**config.mk**
```make
export PLATFORM = ihp-sg13g2
export DESIGN_NAME = asm_deframer
export DESIGN_NICKNAME = d
export VERILOG_FILES = /design/src/rtl/asm_deframer.sv
export SDC_FILE = /design/constraint.sdc
export NUM_CORES = 1
export LEC_CHECK = 0
export BUFFER_PORTS_ARGS = -buffer_cell sg13g2_buf_4
export CAP_MARGIN = 0
export CORE_MARGIN = 18
export CORE_UTILIZATION = 55
export DETAILED_ROUTE_END_ITERATION = 8
export GPL_TIMING_DRIVEN = 0
export PLACE_DENSITY = 0.85
export SKIP_LAST_GASP = 1
export SLEW_MARGIN = 10
export SYNTH_ARGS = -nofsm -noshare
export SYNTH_HDL_FRONTEND = slang
export SYNTH_SLANG_ARGS = --single-unit
```
**constraint.sdc**
```tcl
create_clock -name core_clk -period 3.4 [get_ports core_clk]
set_clock_uncertainty 0.1 [all_clocks]
set_input_delay 0.17 -clock core_clk [delete_from_list [all_inputs] [get_ports core_clk]]
set_output_delay 0.17 -clock core_clk [all_outputs]
set_load 0.005 [all_outputs]
```
**src/rtl/asm_deframer.sv**
```systemverilog
// asm_deframer
// Locks onto a 32-bit attached sync marker (ASM) in a word stream and unpacks
// the fixed-length payload that follows each marker into a byte stream.
// Lock is acquired only on an exact marker. Once locked, markers within
// ERR_TOL bit errors are accepted. A bad marker still lets its frame through
// (flywheel) until MISS_LIMIT consecutive misses drop the lock.
//
// Ports
//   core_clk       clock
//   rst            asynchronous, active-high reset
//   s_axis_tdata   framed 32-bit word stream, first byte in [31:24]
//   s_axis_tvalid  input word valid
//   s_axis_tlast   ignored
//   s_axis_tready  input word accepted when high together with tvalid
//   m_axis_tdata   payload byte
//   m_axis_tvalid  payload byte valid
//   m_axis_tlast   high on the final payload byte of a frame
//   m_axis_tready  downstream ready
//   locked         frame lock status
//   sync_err       one-cycle pulse for each rejected marker while locked
//   frame_cnt      frames emitted, wraps at 16'hFFFF

`timescale 1ns/1ps

module asm_deframer #(
    parameter logic [31:0] SYNC_MARKER = 32'h1ACFFC1D,
    parameter int          PAYLOAD_LEN = 255,
    parameter int          ERR_TOL     = 2,
    parameter int          MISS_LIMIT  = 3
) (
    input  logic        core_clk,
    input  logic        rst,
    input  logic [31:0] s_axis_tdata,
    input  logic        s_axis_tvalid,
    input  logic        s_axis_tlast,
    output logic        s_axis_tready,
    output logic [7:0]  m_axis_tdata,
    output logic        m_axis_tvalid,
    output logic        m_axis_tlast,
    input  logic        m_axis_tready,
    output logic        locked,
    output logic        sync_err,
    output logic [15:0] frame_cnt
);

    // Frame geometry. The last data word carries LAST_BYTES payload bytes;
    // any remaining bytes of that word are pad and are never emitted.
    localparam int         NWORDS     = (PAYLOAD_LEN + 3) / 4;
    localparam int         LAST_BYTES = PAYLOAD_LEN - 4 * (NWORDS - 1);
    localparam logic [7:0] LAST_WORD  = 8'(NWORDS - 1);
    localparam logic [1:0] LAST_IDX   = 2'(LAST_BYTES - 1);
    localparam logic [5:0] ERR_TOL_W  = 6'(ERR_TOL);
    localparam logic [7:0] MISS_LIM_W = 8'(MISS_LIMIT);

    typedef enum logic [1:0] {SEARCH, CHECK, DATA, FLY} state_t;

    state_t      state_q, state_d;
    logic [31:0] buf_word;
    logic [1:0]  byte_idx;
    logic [1:0]  byte_last;
    logic        buf_is_last;
    logic [7:0]  word_cnt;
    logic [7:0]  miss_cnt;
    logic [7:0]  miss_next;
    logic [5:0]  bit_errs;
    logic [1:0]  next_idx;
    logic [7:0]  next_byte;
    logic        word_is_last;
    logic        buf_drain;
    logic        data_ready;
    logic        load_word;
    logic        start_frame;
    logic        lock_set;
    logic        lock_clr;
    logic        miss_clr;
    logic        miss_inc;
    logic        err_pulse;
    logic        unused_tlast;

    assign unused_tlast = s_axis_tlast;

    function automatic logic [5:0] popcount32(input logic [31:0] v);
        logic [5:0] c;
        c = '0;
        for (int i = 0; i < 32; i++) begin
            c = c + {5'd0, v[i]};
        end
        return c;
    endfunction

    // Helper terms: marker distance, buffer position and the byte that
    // follows the one currently presented on m_axis.
    always_comb begin
        bit_errs     = popcount32(s_axis_tdata ^ SYNC_MARKER);
        miss_next    = miss_cnt + 8'd1;
        word_is_last = (word_cnt == LAST_WORD);
        next_idx     = byte_idx + 2'd1;
        buf_drain    = m_axis_tvalid && m_axis_tready && (byte_idx == byte_last);
        data_ready   = !m_axis_tvalid || buf_drain;
        case (next_idx)
            2'd0:    next_byte = buf_word[31:24];
            2'd1:    next_byte = buf_word[23:16];
            2'd2:    next_byte = buf_word[15:8];
            default: next_byte = buf_word[7:0];
        endcase
    end

    // Next-state logic. Marker slots (SEARCH, CHECK) never touch the unpack
    // buffer, so they accept unconditionally while the previous frame's last
    // word may still be draining.
    always_comb begin
        state_d       = state_q;
        s_axis_tready = 1'b0;
        load_word     = 1'b0;
        start_frame   = 1'b0;
        lock_set      = 1'b0;
        lock_clr      = 1'b0;
        miss_clr      = 1'b0;
        miss_inc      = 1'b0;
        err_pulse     = 1'b0;
        case (state_q)
            SEARCH: begin
                s_axis_tready = 1'b1;
                if (s_axis_tvalid && (s_axis_tdata == SYNC_MARKER)) begin
                    state_d     = DATA;
                    lock_set    = 1'b1;
                    start_frame = 1'b1;
                end
            end
            CHECK: begin
                s_axis_tready = 1'b1;
                if (s_axis_tvalid) begin
                    if (bit_errs <= ERR_TOL_W) begin
                        state_d     = DATA;
                        miss_clr    = 1'b1;
                        start_frame = 1'b1;
                    end else begin
                        err_pulse = 1'b1;
                        miss_inc  = 1'b1;
                        if (miss_next == MISS_LIM_W) begin
                            state_d  = SEARCH;
                            lock_clr = 1'b1;
                        end else begin
                            state_d     = FLY;
                            start_frame = 1'b1;
                        end
                    end
                end
            end
            DATA, FLY: begin
                s_axis_tready = data_ready;
                if (s_axis_tvalid && data_ready) begin
                    load_word = 1'b1;
                    if (word_is_last) begin
                        state_d = CHECK;
                    end
                end
            end
            default: state_d = SEARCH;
        endcase
    end

    // State register.
    always_ff @(posedge core_clk or posedge rst) begin
        if (rst) begin
            state_q <= SEARCH;
        end else begin
            state_q <= state_d;
        end
    end

    // Lock status, miss counter and per-frame word counter. The miss counter
    // restarts from zero whenever lock is gained or lost.
    always_ff @(posedge core_clk or posedge rst) begin
        if (rst) begin
            locked   <= 1'b0;
            sync_err <= 1'b0;
            miss_cnt <= '0;
            word_cnt <= '0;
        end else begin
            sync_err <= err_pulse;
            if (lock_set) begin
                locked <= 1'b1;
            end else if (lock_clr) begin
                locked <= 1'b0;
            end
            if (miss_clr || lock_set || lock_clr) begin
                miss_cnt <= '0;
            end else if (miss_inc) begin
                miss_cnt <= miss_next;
            end
            if (start_frame) begin
                word_cnt <= '0;
            end else if (load_word) begin
                word_cnt <= word_cnt + 8'd1;
            end
        end
    end

    // Unpack buffer. The output register always shows byte byte_idx of
    // buf_word, so byte 0 is valid the cycle after the word is accepted and
    // a new word can land on the same edge the last byte is taken.
    always_ff @(posedge core_clk or posedge rst) begin
        if (rst) begin
            buf_word      <= '0;
            byte_idx      <= '0;
            byte_last     <= '0;
            buf_is_last   <= 1'b0;
            m_axis_tdata  <= '0;
            m_axis_tvalid <= 1'b0;
            m_axis_tlast  <= 1'b0;
        end else if (load_word) begin
            buf_word      <= s_axis_tdata;
            byte_idx      <= 2'd0;
            byte_last     <= word_is_last ? LAST_IDX : 2'd3;
            buf_is_last   <= word_is_last;
            m_axis_tdata  <= s_axis_tdata[31:24];
            m_axis_tvalid <= 1'b1;
            m_axis_tlast  <= word_is_last && (LAST_IDX == 2'd0);
        end else if (m_axis_tvalid && m_axis_tready) begin
            if (byte_idx == byte_last) begin
                m_axis_tvalid <= 1'b0;
                m_axis_tlast  <= 1'b0;
            end else begin
                byte_idx     <= next_idx;
                m_axis_tdata <= next_byte;
                m_axis_tlast <= buf_is_last && (next_idx == byte_last);
            end
        end
    end

    // Frame counter, stepped on the handshake of each frame's final byte.
    always_ff @(posedge core_clk or posedge rst) begin
        if (rst) begin
            frame_cnt <= '0;
        end else if (m_axis_tvalid && m_axis_tready && m_axis_tlast) begin
            frame_cnt <= frame_cnt + 16'd1;
        end
    end

endmodule

```
==> reports/metrics.yaml, run 1 <==
status: "finished, violations left"
critPathRequiredTime_ps: 3510
power_density_mw_per_mm2: 323
rsz0062_at_grt: "no"
clk_latency_ps: 330
synth_top_cell_by_area: "dfrbpq_1"
syn_area_per_cell_um2: 16.5
cp_slowest_cell: "dlygate4sd3_1"
grt_pass1_vias: 4620
drc: 0
irDropWorstVdd_uv: 5390
r2r_cells: 13
ioPinCount: 66
hp-class: "primary input to flip-flop"
routed_wl_um: 20300
setup-tns-final_ps: 0
yosysWarnings: 1
critical_path.max_stage_delay_ps: 350
violations: "fanout limit"
dr.pass1.iters: 4
vias_per_cell: 6.80
maxCapViolCount: 0
timing.fmax_mhz: 315
critPathBufInv: 7
netlist_area_mm2: 0.00965
dp_cells: 666
fp.dieH_um: 168
cts.clk_slew.worst_paths_ps: 40
cts_tree: "done"
final_antenna_net_count: 0
yosysSeqAreaShare_pct: 42.1
wl_per_cell_um: 28.3
io_buffer_count: 49
worstReg2RegEnd: "state_q[1]"
htreeDepth: 4
dp_hpwl_um: 15300
cts_root_buf: "buf_4"
fillers: 771
grt_pass1_wl_um: 31900
final_cells: 716
drive_gt1_share_pct: 11.5
hold_depth: 2
syn_nets: 621
core.rowCount: 34
critPathLaunchType: "primary input"
synth-seq-cells: 83
nWellTaps: 0
crit_chain: "dlygate4sd3_1, buf_1, buf_1, xnor2_1, xnor2_1, xnor2_1, buf_2, buf_1, a21oi_1, or3_1, a221oi_1, or3_1, and3_1, nand3_1, xnor2_1, or3_2, a21o_2, buf_8, buf_1, a21o_1"
synthTopCellsByArea: "dfrbpq_1 (42%), mux2_1 (7.5%), xnor2_1 (6.9%), nand2_1 (4.1%), mux4_1 (3.2%)"
grt_max_degree: 17
die_x_um: 168
grt_use_total_pct: 9.81
area_growth_pct: 17.9
slew_viol_final: 0
critPathKind: "primary input to flip-flop"
start_util_pct: 56.9
core_mm2: 0.0170
min-delay-start: "s_axis_tdata[20]"
synthTopCellsByCount: "dfrbpq_1 (83), nand2_1 (55), xnor2_1 (46)"
fin_crit_ps: 3170
critical_path_depth: 20
num_vias: 4871
synthFlopType: "dfrbpq_1"
arrival_ps: 3280
setup_viol: 0
finalCritPeriodShare_pct: 93.2
synth_cell_type_count: 37
synthCells: 584
drv_fanout: 1
crit_fanout: 8
numCtsBuffers: 17
layout.nets: 742
dieArea_mm2: 0.0284
critPathCaptureType: "flip-flop"
hold-path-endpoint: "buf_word[20]"
reg2reg_slack_ps: 790
antenna_found_initial: 0
worst_pin_slew_ps: 361
clockBufferDepth: 2
drtIter0Drc: 362
p_leak_nw: 435
final_hold_viol_count: 0
relSlewSlack_pct: 85.6
r2r_start: "byte_idx[1]"
place_congestion: 0.457
synthMostInstantiatedCell: "dfrbpq_1"
synth_top_area_share_pct: 42.1
diodes: 0
cts_num_sinks: 83
path_delay_family: "buffers and inverters"
overflow: 0
cts_resized: 0
==> metrics by stage <==
| step | hold slack, ps | power (mW) | setup WS [ps] | util [%] | area, µm² |
|---|---|---|---|---|---|
| 6_report | 18.4 | 3.68 | 230 | 67.1 | 11400 |
| 5_1_grt | 7.71 | 3.86 | 33.9 | 67.1 | 11400 |
| 4_1_cts | 1.54 | 3.67 | 234 | 67.0 | 11400 |
| 3_5_place_dp | 175 | 3.02 | 286 | 62.5 | 10600 |
| 3_3_place_gp | 172 | 2.94 | 586 | 61.1 | 10400 |
| 2_1_floorplan | 168 | 2.69 | 946 | - | 9650 |
==> cells in the final DEF, fill, tap and decap left out, types with 8 or more instances in the layout <==
cell           Yosys  final
xnor2_1           46     46
nand3_1           29     29
a21oi_1           28     28
nor4_1             8      8
nand2b_1          16     16
and2_1            13     13
a22oi_1           19     19
buf_4              0     50
nor2b_1           12     12
o21ai_1           23     23
and3_1            14     14
nand2_1           55     55
a21o_1            17     17
nand4_1           12     12
nor3_1            13     13
dlygate4sd3_1      0     19
mux2_1            40     40
inv_1             19     32
buf_8              2     18
nor2_1            31     31
a221oi_1           8      8
xor2_1            16     16
or2_1             10     10
dfrbpq_1          83     83
buf_1             31     65
mux4_1             8      8
==> metal layers <==
metal | routed length (µm) | share of wire [%] | up-vias | global-route usage, %
Metal1 | - | - | 2393 | -
Metal2 | 10800 | 53 | 2222 | 27.2
Metal3 | 7970 | 39 | 254 | 13.3
Metal4 | 1520 | 7.5 | 2 | 0.564
Metal5 | 3 | 0.015 | - | 0
==> how the worst max path moves through the flow <==
stage / startpoint / end / slack (ps)
2_1_floorplan: s_axis_tdata[21] / state_q[1] / 950
3_3_place_gp: s_axis_tdata[26] / state_q[1] / 590
3_5_place_dp: s_axis_tdata[18] / state_q[1] / 290
4_1_cts: s_axis_tdata[18] / state_q[1] / 230
5_1_grt: s_axis_tdata[10] / state_q[1] / 30
6_report: s_axis_tdata[10] / state_q[1] / 230
==> kinds of logic after synthesis <==
group | share of synthesized area [%]
multiplexers | 10.7
flip-flops | 42.1
AND/OR/NAND/NOR | 22.9
XOR/XNOR | 9.33
buffers and inverters | 4.27
AO/OA/AOI/OAI | 10.7
==> repair_timing <==
| action | CTS | global route |
|---|---|---|
| hold buffers | 19 | 0 |
| setup buffers | 0 | 1 |
| endpoints found under the setup margin | 0 | 1 |
| hold endpoints to repair | 22 | 0 |
==> power breakdown <==
| part | internal (mW) | switching (mW) |
|---|---|---|
| clock network | 0.366 | 0.257 |
| registers | 1.75 | 0.137 |
| logic | 0.614 | 0.551 |
==> area by class of cell <==
class | instances | area (µm²) | share of cell area [%]
Clock inverter | 13 | 70.8 | 0.622
Multi-Input combinational cell | 445 | 5170 | 45.4
Timing Repair Buffer | 102 | 1270 | 11.1
Buffer | 37 | 308 | 2.71
Clock buffer | 17 | 392 | 3.44
Inverter | 19 | 103 | 0.909
Sequential cell | 83 | 4070 | 35.7
==> sequential cells by signal, indices dropped and copies added (netlist names), 2 cells and up <==
register      cells
buf_word         32
frame_cnt        16
m_axis_tdata      8
miss_cnt          8
word_cnt          8
byte_idx          2
byte_last         2
state_q           2
(Power assumes the default switching activity.)
==> inputs of run 2 (changes only) <==
Settings changed: CORE_ASPECT_RATIO from default to 1.4, CORE_UTILIZATION 55 to 30, PLACE_DENSITY 0.85 to 0.55.
==> reports/metrics.yaml, run 2 (same netlist as run 1, synthesis figures left out) <==
fin_area_mm2: 0.0118
sw_frac_of_total_pct: 24.1
io_buffer_count: 49
critPathLaunchType: "primary input"
fp.dieH_um: 248
dp_hpwl_um: 16700
critical_path_depth: 19
nWellTaps: 0
whs_ps: 15.7
fillers: 1990
core_mm2: 0.0314
start_util_pct: 30.7
path_delay_family: "buffers and inverters"
power_density_mw_per_mm2: 346
netSwitchingPower_mw: 0.989
final_hold_viol_count: 0
largestRegisters: "buf_word x32, frame_cnt x16"
core.rowCount: 55
irDropWorstVdd_uv: 3500
critPathRequiredTime_ps: 3480
area_growth_pct: 22.5
final_antenna_net_count: 0
relSlewSlack_pct: 85.3
drc: 0
cts_root_buf: "buf_8"
dpl_cell_area_mm2: 0.0106
intPower_mw: 3.11
final_cells: 725
drive_gt1_share_pct: 11.7
crit_chain: "dlygate4sd3_1, buf_4, xnor2_1, xnor2_1, xnor2_1, buf_2, buf_1, a21oi_1, or3_1, a221oi_1, or3_1, and3_1, nand3_1, xnor2_1, or3_2, a21o_2, buf_8, buf_1, a21o_1"
largest_reg_flops: 32
cts.clk_slew.worst_paths_ps: 30
clockBufferDepth: 2
finalCritPeriodShare_pct: 91.9
endpoint: "state_q[1]"
r2r_cells: 11
drtIter0Drc: 349
violations: "fanout limit"
crit_fanout: 8
worstReg2RegEnd: "buf_word[4]"
rsz0062_at_grt: "no"
vias_per_cell: 6.39
fin_crit_ps: 3120
timing.fmax_mhz: 320
r2r_start: "byte_idx[1]"
arrival_ps: 3200
critPathKind: "primary input to flip-flop"
clockPowerShare_pct: 25.4
drv_fanout: 1
cts_tree: "done"
status: "finished, violations left"
cp_slowest_cell: "dlygate4sd3_1"
grt_pass1_wl_um: 32700
dp_cells: 666
ioPinCount: 66
die_x_um: 188
clk_latency_ps: 290
antenna_found_initial: 0
wl_per_cell_um: 28.8
place_congestion: 0.491
dr.pass1.iters: 4
setup_viol: 0
reg2reg_slack_ps: 870
critical_path.max_stage_delay_ps: 360
routed_wl_um: 20900
hp-class: "primary input to flip-flop"
p_leak_nw: 1300
setup-tns-final_ps: 0
critPathCaptureType: "flip-flop"
slew_viol_final: 0
num_vias: 4630
cts_num_sinks: 83
critPathBufInv: 6
maxCapViolCount: 0
htreeDepth: 4
diodes: 0
setup.worst_path.start: "s_axis_tdata[18]"
combPwrFrac_pct: 28.8
cp_common_cell: "xnor2_1"
mostFrequentLayoutCell: "dfrbpq_1"
timing.final.ws_setup_ps: 276
final_cell_mix: "dfrbpq_1 (83), buf_1 (72), nand2_1 (55)"
layout.nets: 751
grt_max_degree: 17
overflow: 0
numCtsBuffers: 17
largest-register: "buf_word"
pwr-share-seq_pct: 45.8
dp_slack_ps: 168
total_power_mw: 4.10
worst_pin_slew_ps: 368
grt_use_total_pct: 6.18
dieArea_mm2: 0.0466
grt_pass1_vias: 4730
postLayoutCoreUtil_pct: 37.6
-- run 2: cell types whose count changed in the layout (fill, tap and decap cells not counted) --
cell / previous run / this run
buf_2: 4 / 5
buf_1: 65 / 72
buf_8: 18 / 4
dlygate4sd3_1: 19 / 18
buf_16: 0 / 16
-- run 2: worst min path at each step --
stage,cells past startpoint,startpoint,to,slack (ps)
final,2,s_axis_tdata[10],buf_word[10],20
after global routing,2,s_axis_tdata[10],buf_word[10],6
after CTS,2,s_axis_tdata[10],buf_word[10],3
after detailed placement,2,m_axis_tdata[1],m_axis_tdata[1],180
after floorplan,1,frame_cnt[15],frame_cnt[15],170
after global placement,1,frame_cnt[15],frame_cnt[15],170
-- run 2: worst reg2reg max path, delay by kind of cell (launching register included) --
family	cells	stage delay [ps]
buffers and inverters	6	1200
and+or+nand+nor	2	300
AOI/OAI and AO/OA	1	250
muxes	1	230
DFF	1	170
xor gates and xnor gates	1	170
-- run 2: cell type report --
class	count	area, µm²	area share [%]
multi-input cells	445	5170	43.8
flip-flops and latches	83	4070	34.4
repair buffers	111	1350	11.4
clock buffers	17	749	6.34
plain buffers	37	308	2.61
inverters	19	103	0.875
clock inverters	13	70.8	0.599
-- run 2: what timing repair did --
action	CTS	global route
hold buffers	18	0
gates resized for setup	0	0
endpoints found under the setup margin	0	10
setup buffers	0	11
hold endpoints to repair	20	0
-- run 2: metal layers --
layer | share of wire [%] | track usage, % | vias to the layer above | routed length (µm)
Metal2 | 57 | 17.3 | 2132 | 12000
Metal5 | 0 | 0 | - | 0
Metal1 | - | - | 2406 | -
Metal4 | 4.2 | 0.317 | 0 | 867
Metal3 | 39 | 8.28 | 92 | 8030
-- run 2: power groups by stage --
stage	Sequential, mW	Combinational (mW)	Clock, mW
3_5_place_dp	1.89	1.14	0
5_1_grt	1.90	1.31	1.10
4_1_cts	1.88	1.16	1.06
6_report	1.88	1.18	1.04
3_3_place_gp	1.89	1.09	0
2_1_floorplan	1.85	0.843	0
==> inputs of run 3 (changes only) <==
Settings changed: CORE_UTILIZATION 30 to 40, PLACE_DENSITY 0.55 to 0.67.
==> reports/metrics.yaml, run 3 (same netlist as run 1, synthesis figures left out) <==
crit_fanout: 8
drc: 0
arrival_ps: 3250
core_mm2: 0.0237
fin_crit_ps: 3170
status: "finished, violations left"
grt_pass1_vias: 4654
vias_per_cell: 6.45
mostFrequentLayoutCell: "dfrbpq_1"
final_hold_viol_count: 0
setup-tns-final_ps: 0
drtIter0Drc: 293
power_density_mw_per_mm2: 346
clk_latency_ps: 290
dp_hpwl_um: 15700
violations: "fanout limit"
cts.clk_slew.worst_paths_ps: 30
wl_per_cell_um: 27.2
dr_wl_metal4_um: 679
largest_reg_flops: 32
largestRegisters: "buf_word x32, frame_cnt x16"
antenna_found_initial: 0
cts_root_buf: "buf_8"
wl_metal2_um: 11000
drv_fanout: 1
critPathRequiredTime_ps: 3480
num_vias: 4678
grt_pass1_wl_um: 31000
cts_resized: 0
timing.final.ws_setup_ps: 227
largest-register: "buf_word"
r2r_start: "byte_idx[1]"
start_util_pct: 40.7
io_buffer_count: 49
worst_pin_slew_ps: 375
routed-wl-metal3_um: 8020
dp_cells: 667
dp_slack_ps: 297
place_congestion: 0.509
layout.nets: 751
timing.fmax_mhz: 315
cts_num_sinks: 83
relSlewSlack_pct: 85.0
grt_use_total_pct: 7.43
total_power_mw: 4.08
hp-class: "primary input to flip-flop"
postLayoutCoreUtil_pct: 49.9
fp.dieH_um: 220
dr.pass1.iters: 4
routed_wl_um: 19700
irDropWorstVdd_uv: 6200
critPathCaptureType: "flip-flop"
die_x_um: 167
rsz0062_at_grt: "no"
area_growth_pct: 22.5
p_leak_nw: 827
worstReg2RegEnd: "buf_word[7]"
min-delay-start: "s_axis_tdata[7]"
drive_gt1_share_pct: 11.6
finalCritPeriodShare_pct: 93.3
hold-path-endpoint: "buf_word[7]"
slew_viol_final: 0
numCtsBuffers: 17
core.rowCount: 48
overflow: 0
final_cell_mix: "dfrbpq_1 (83), buf_1 (72), nand2_1 (55)"
critPathKind: "primary input to flip-flop"
maxCapViolCount: 0
cts_tree: "done"
top_layer: "Metal4"
diodes: 0
clockBufferDepth: 2
critPathLaunchType: "primary input"
dieArea_mm2: 0.0368
final_cells: 725
final_antenna_net_count: 0
ioPinCount: 66
r2r_cells: 11
setup_viol: 0
nWellTaps: 0
grt_max_degree: 17
htreeDepth: 4
reg2reg_slack_ps: 910
hold_depth: 2
-- run 3: cell count changes in the layout (fill, tap and decap cells not counted) --
cell	delta
buf_4	-1
dlygate4sd3_1	+1
-- run 3: routing by layer --
layer / vias up / GRT usage [%]
Metal4: 0 / 0.0249
Metal3: 114 / 10.4
Metal5: - / 0
Metal1: 2407 / -
Metal2: 2157 / 20.6
-- run 3: where the power goes --
| group | switching, mW | internal (mW) | total, mW |
|---|---|---|---|
| clock network | 0.321 | 0.715 | 1.04 |
| logic | 0.542 | 0.629 | 1.17 |
| registers | 0.121 | 1.76 | 1.88 |
| total | 0.984 | 3.10 | 4.08 |
-- run 3: repair_timing --
action	CTS	global route
setup endpoints to repair	0	8
setup buffers	0	9
hold buffers	19	0
hold endpoints to repair	20	0
-- run 3: through the flow --
step | area [µm²] | hold slack [ps]
after floorplan | 9650 | 168
after global placement | 10400 | 173
after detailed placement | 10600 | 179
after CTS | 11700 | 4.54
after global routing | 11800 | 20.0
final | 11800 | 19.8
-- run 3: worst max-delay path by stage --
stage / start / to / slack [ps] / cells after the start
finish: s_axis_tdata[18] / state_q[1] / 230 / 19
global route: s_axis_tdata[18] / word_cnt[7] / 50 / 19
floorplan: s_axis_tdata[21] / state_q[1] / 950 / 14
CTS: s_axis_tdata[26] / state_q[1] / 220 / 16
detailed placement: s_axis_tdata[26] / state_q[1] / 300 / 15
global placement: s_axis_tdata[26] / state_q[1] / 520 / 15
-- run 3: area by class of cell --
class | instances | area (µm²)
plain buffers | 37 | 308
clock buffers | 17 | 749
clock inverters | 13 | 70.8
fillers | 1337 | 11900
inverters | 19 | 103
multi-input cells | 445 | 5170
flip-flops and latches | 83 | 4070
repair buffers | 111 | 1350
-- run 3: worst max-delay path: stages --
cell	delay (ps)
dlygate4sd3_1	370
buf_4	110
xnor2_1	100
xnor2_1	250
xnor2_1	150
buf_2	100
buf_1	160
a21oi_1	140
or3_1	170
a221oi_1	290
or3_1	150
and3_1	110
nand3_1	100
xnor2_1	170
or3_2	200
a21o_2	160
buf_8	80
buf_1	140
a21o_1	140
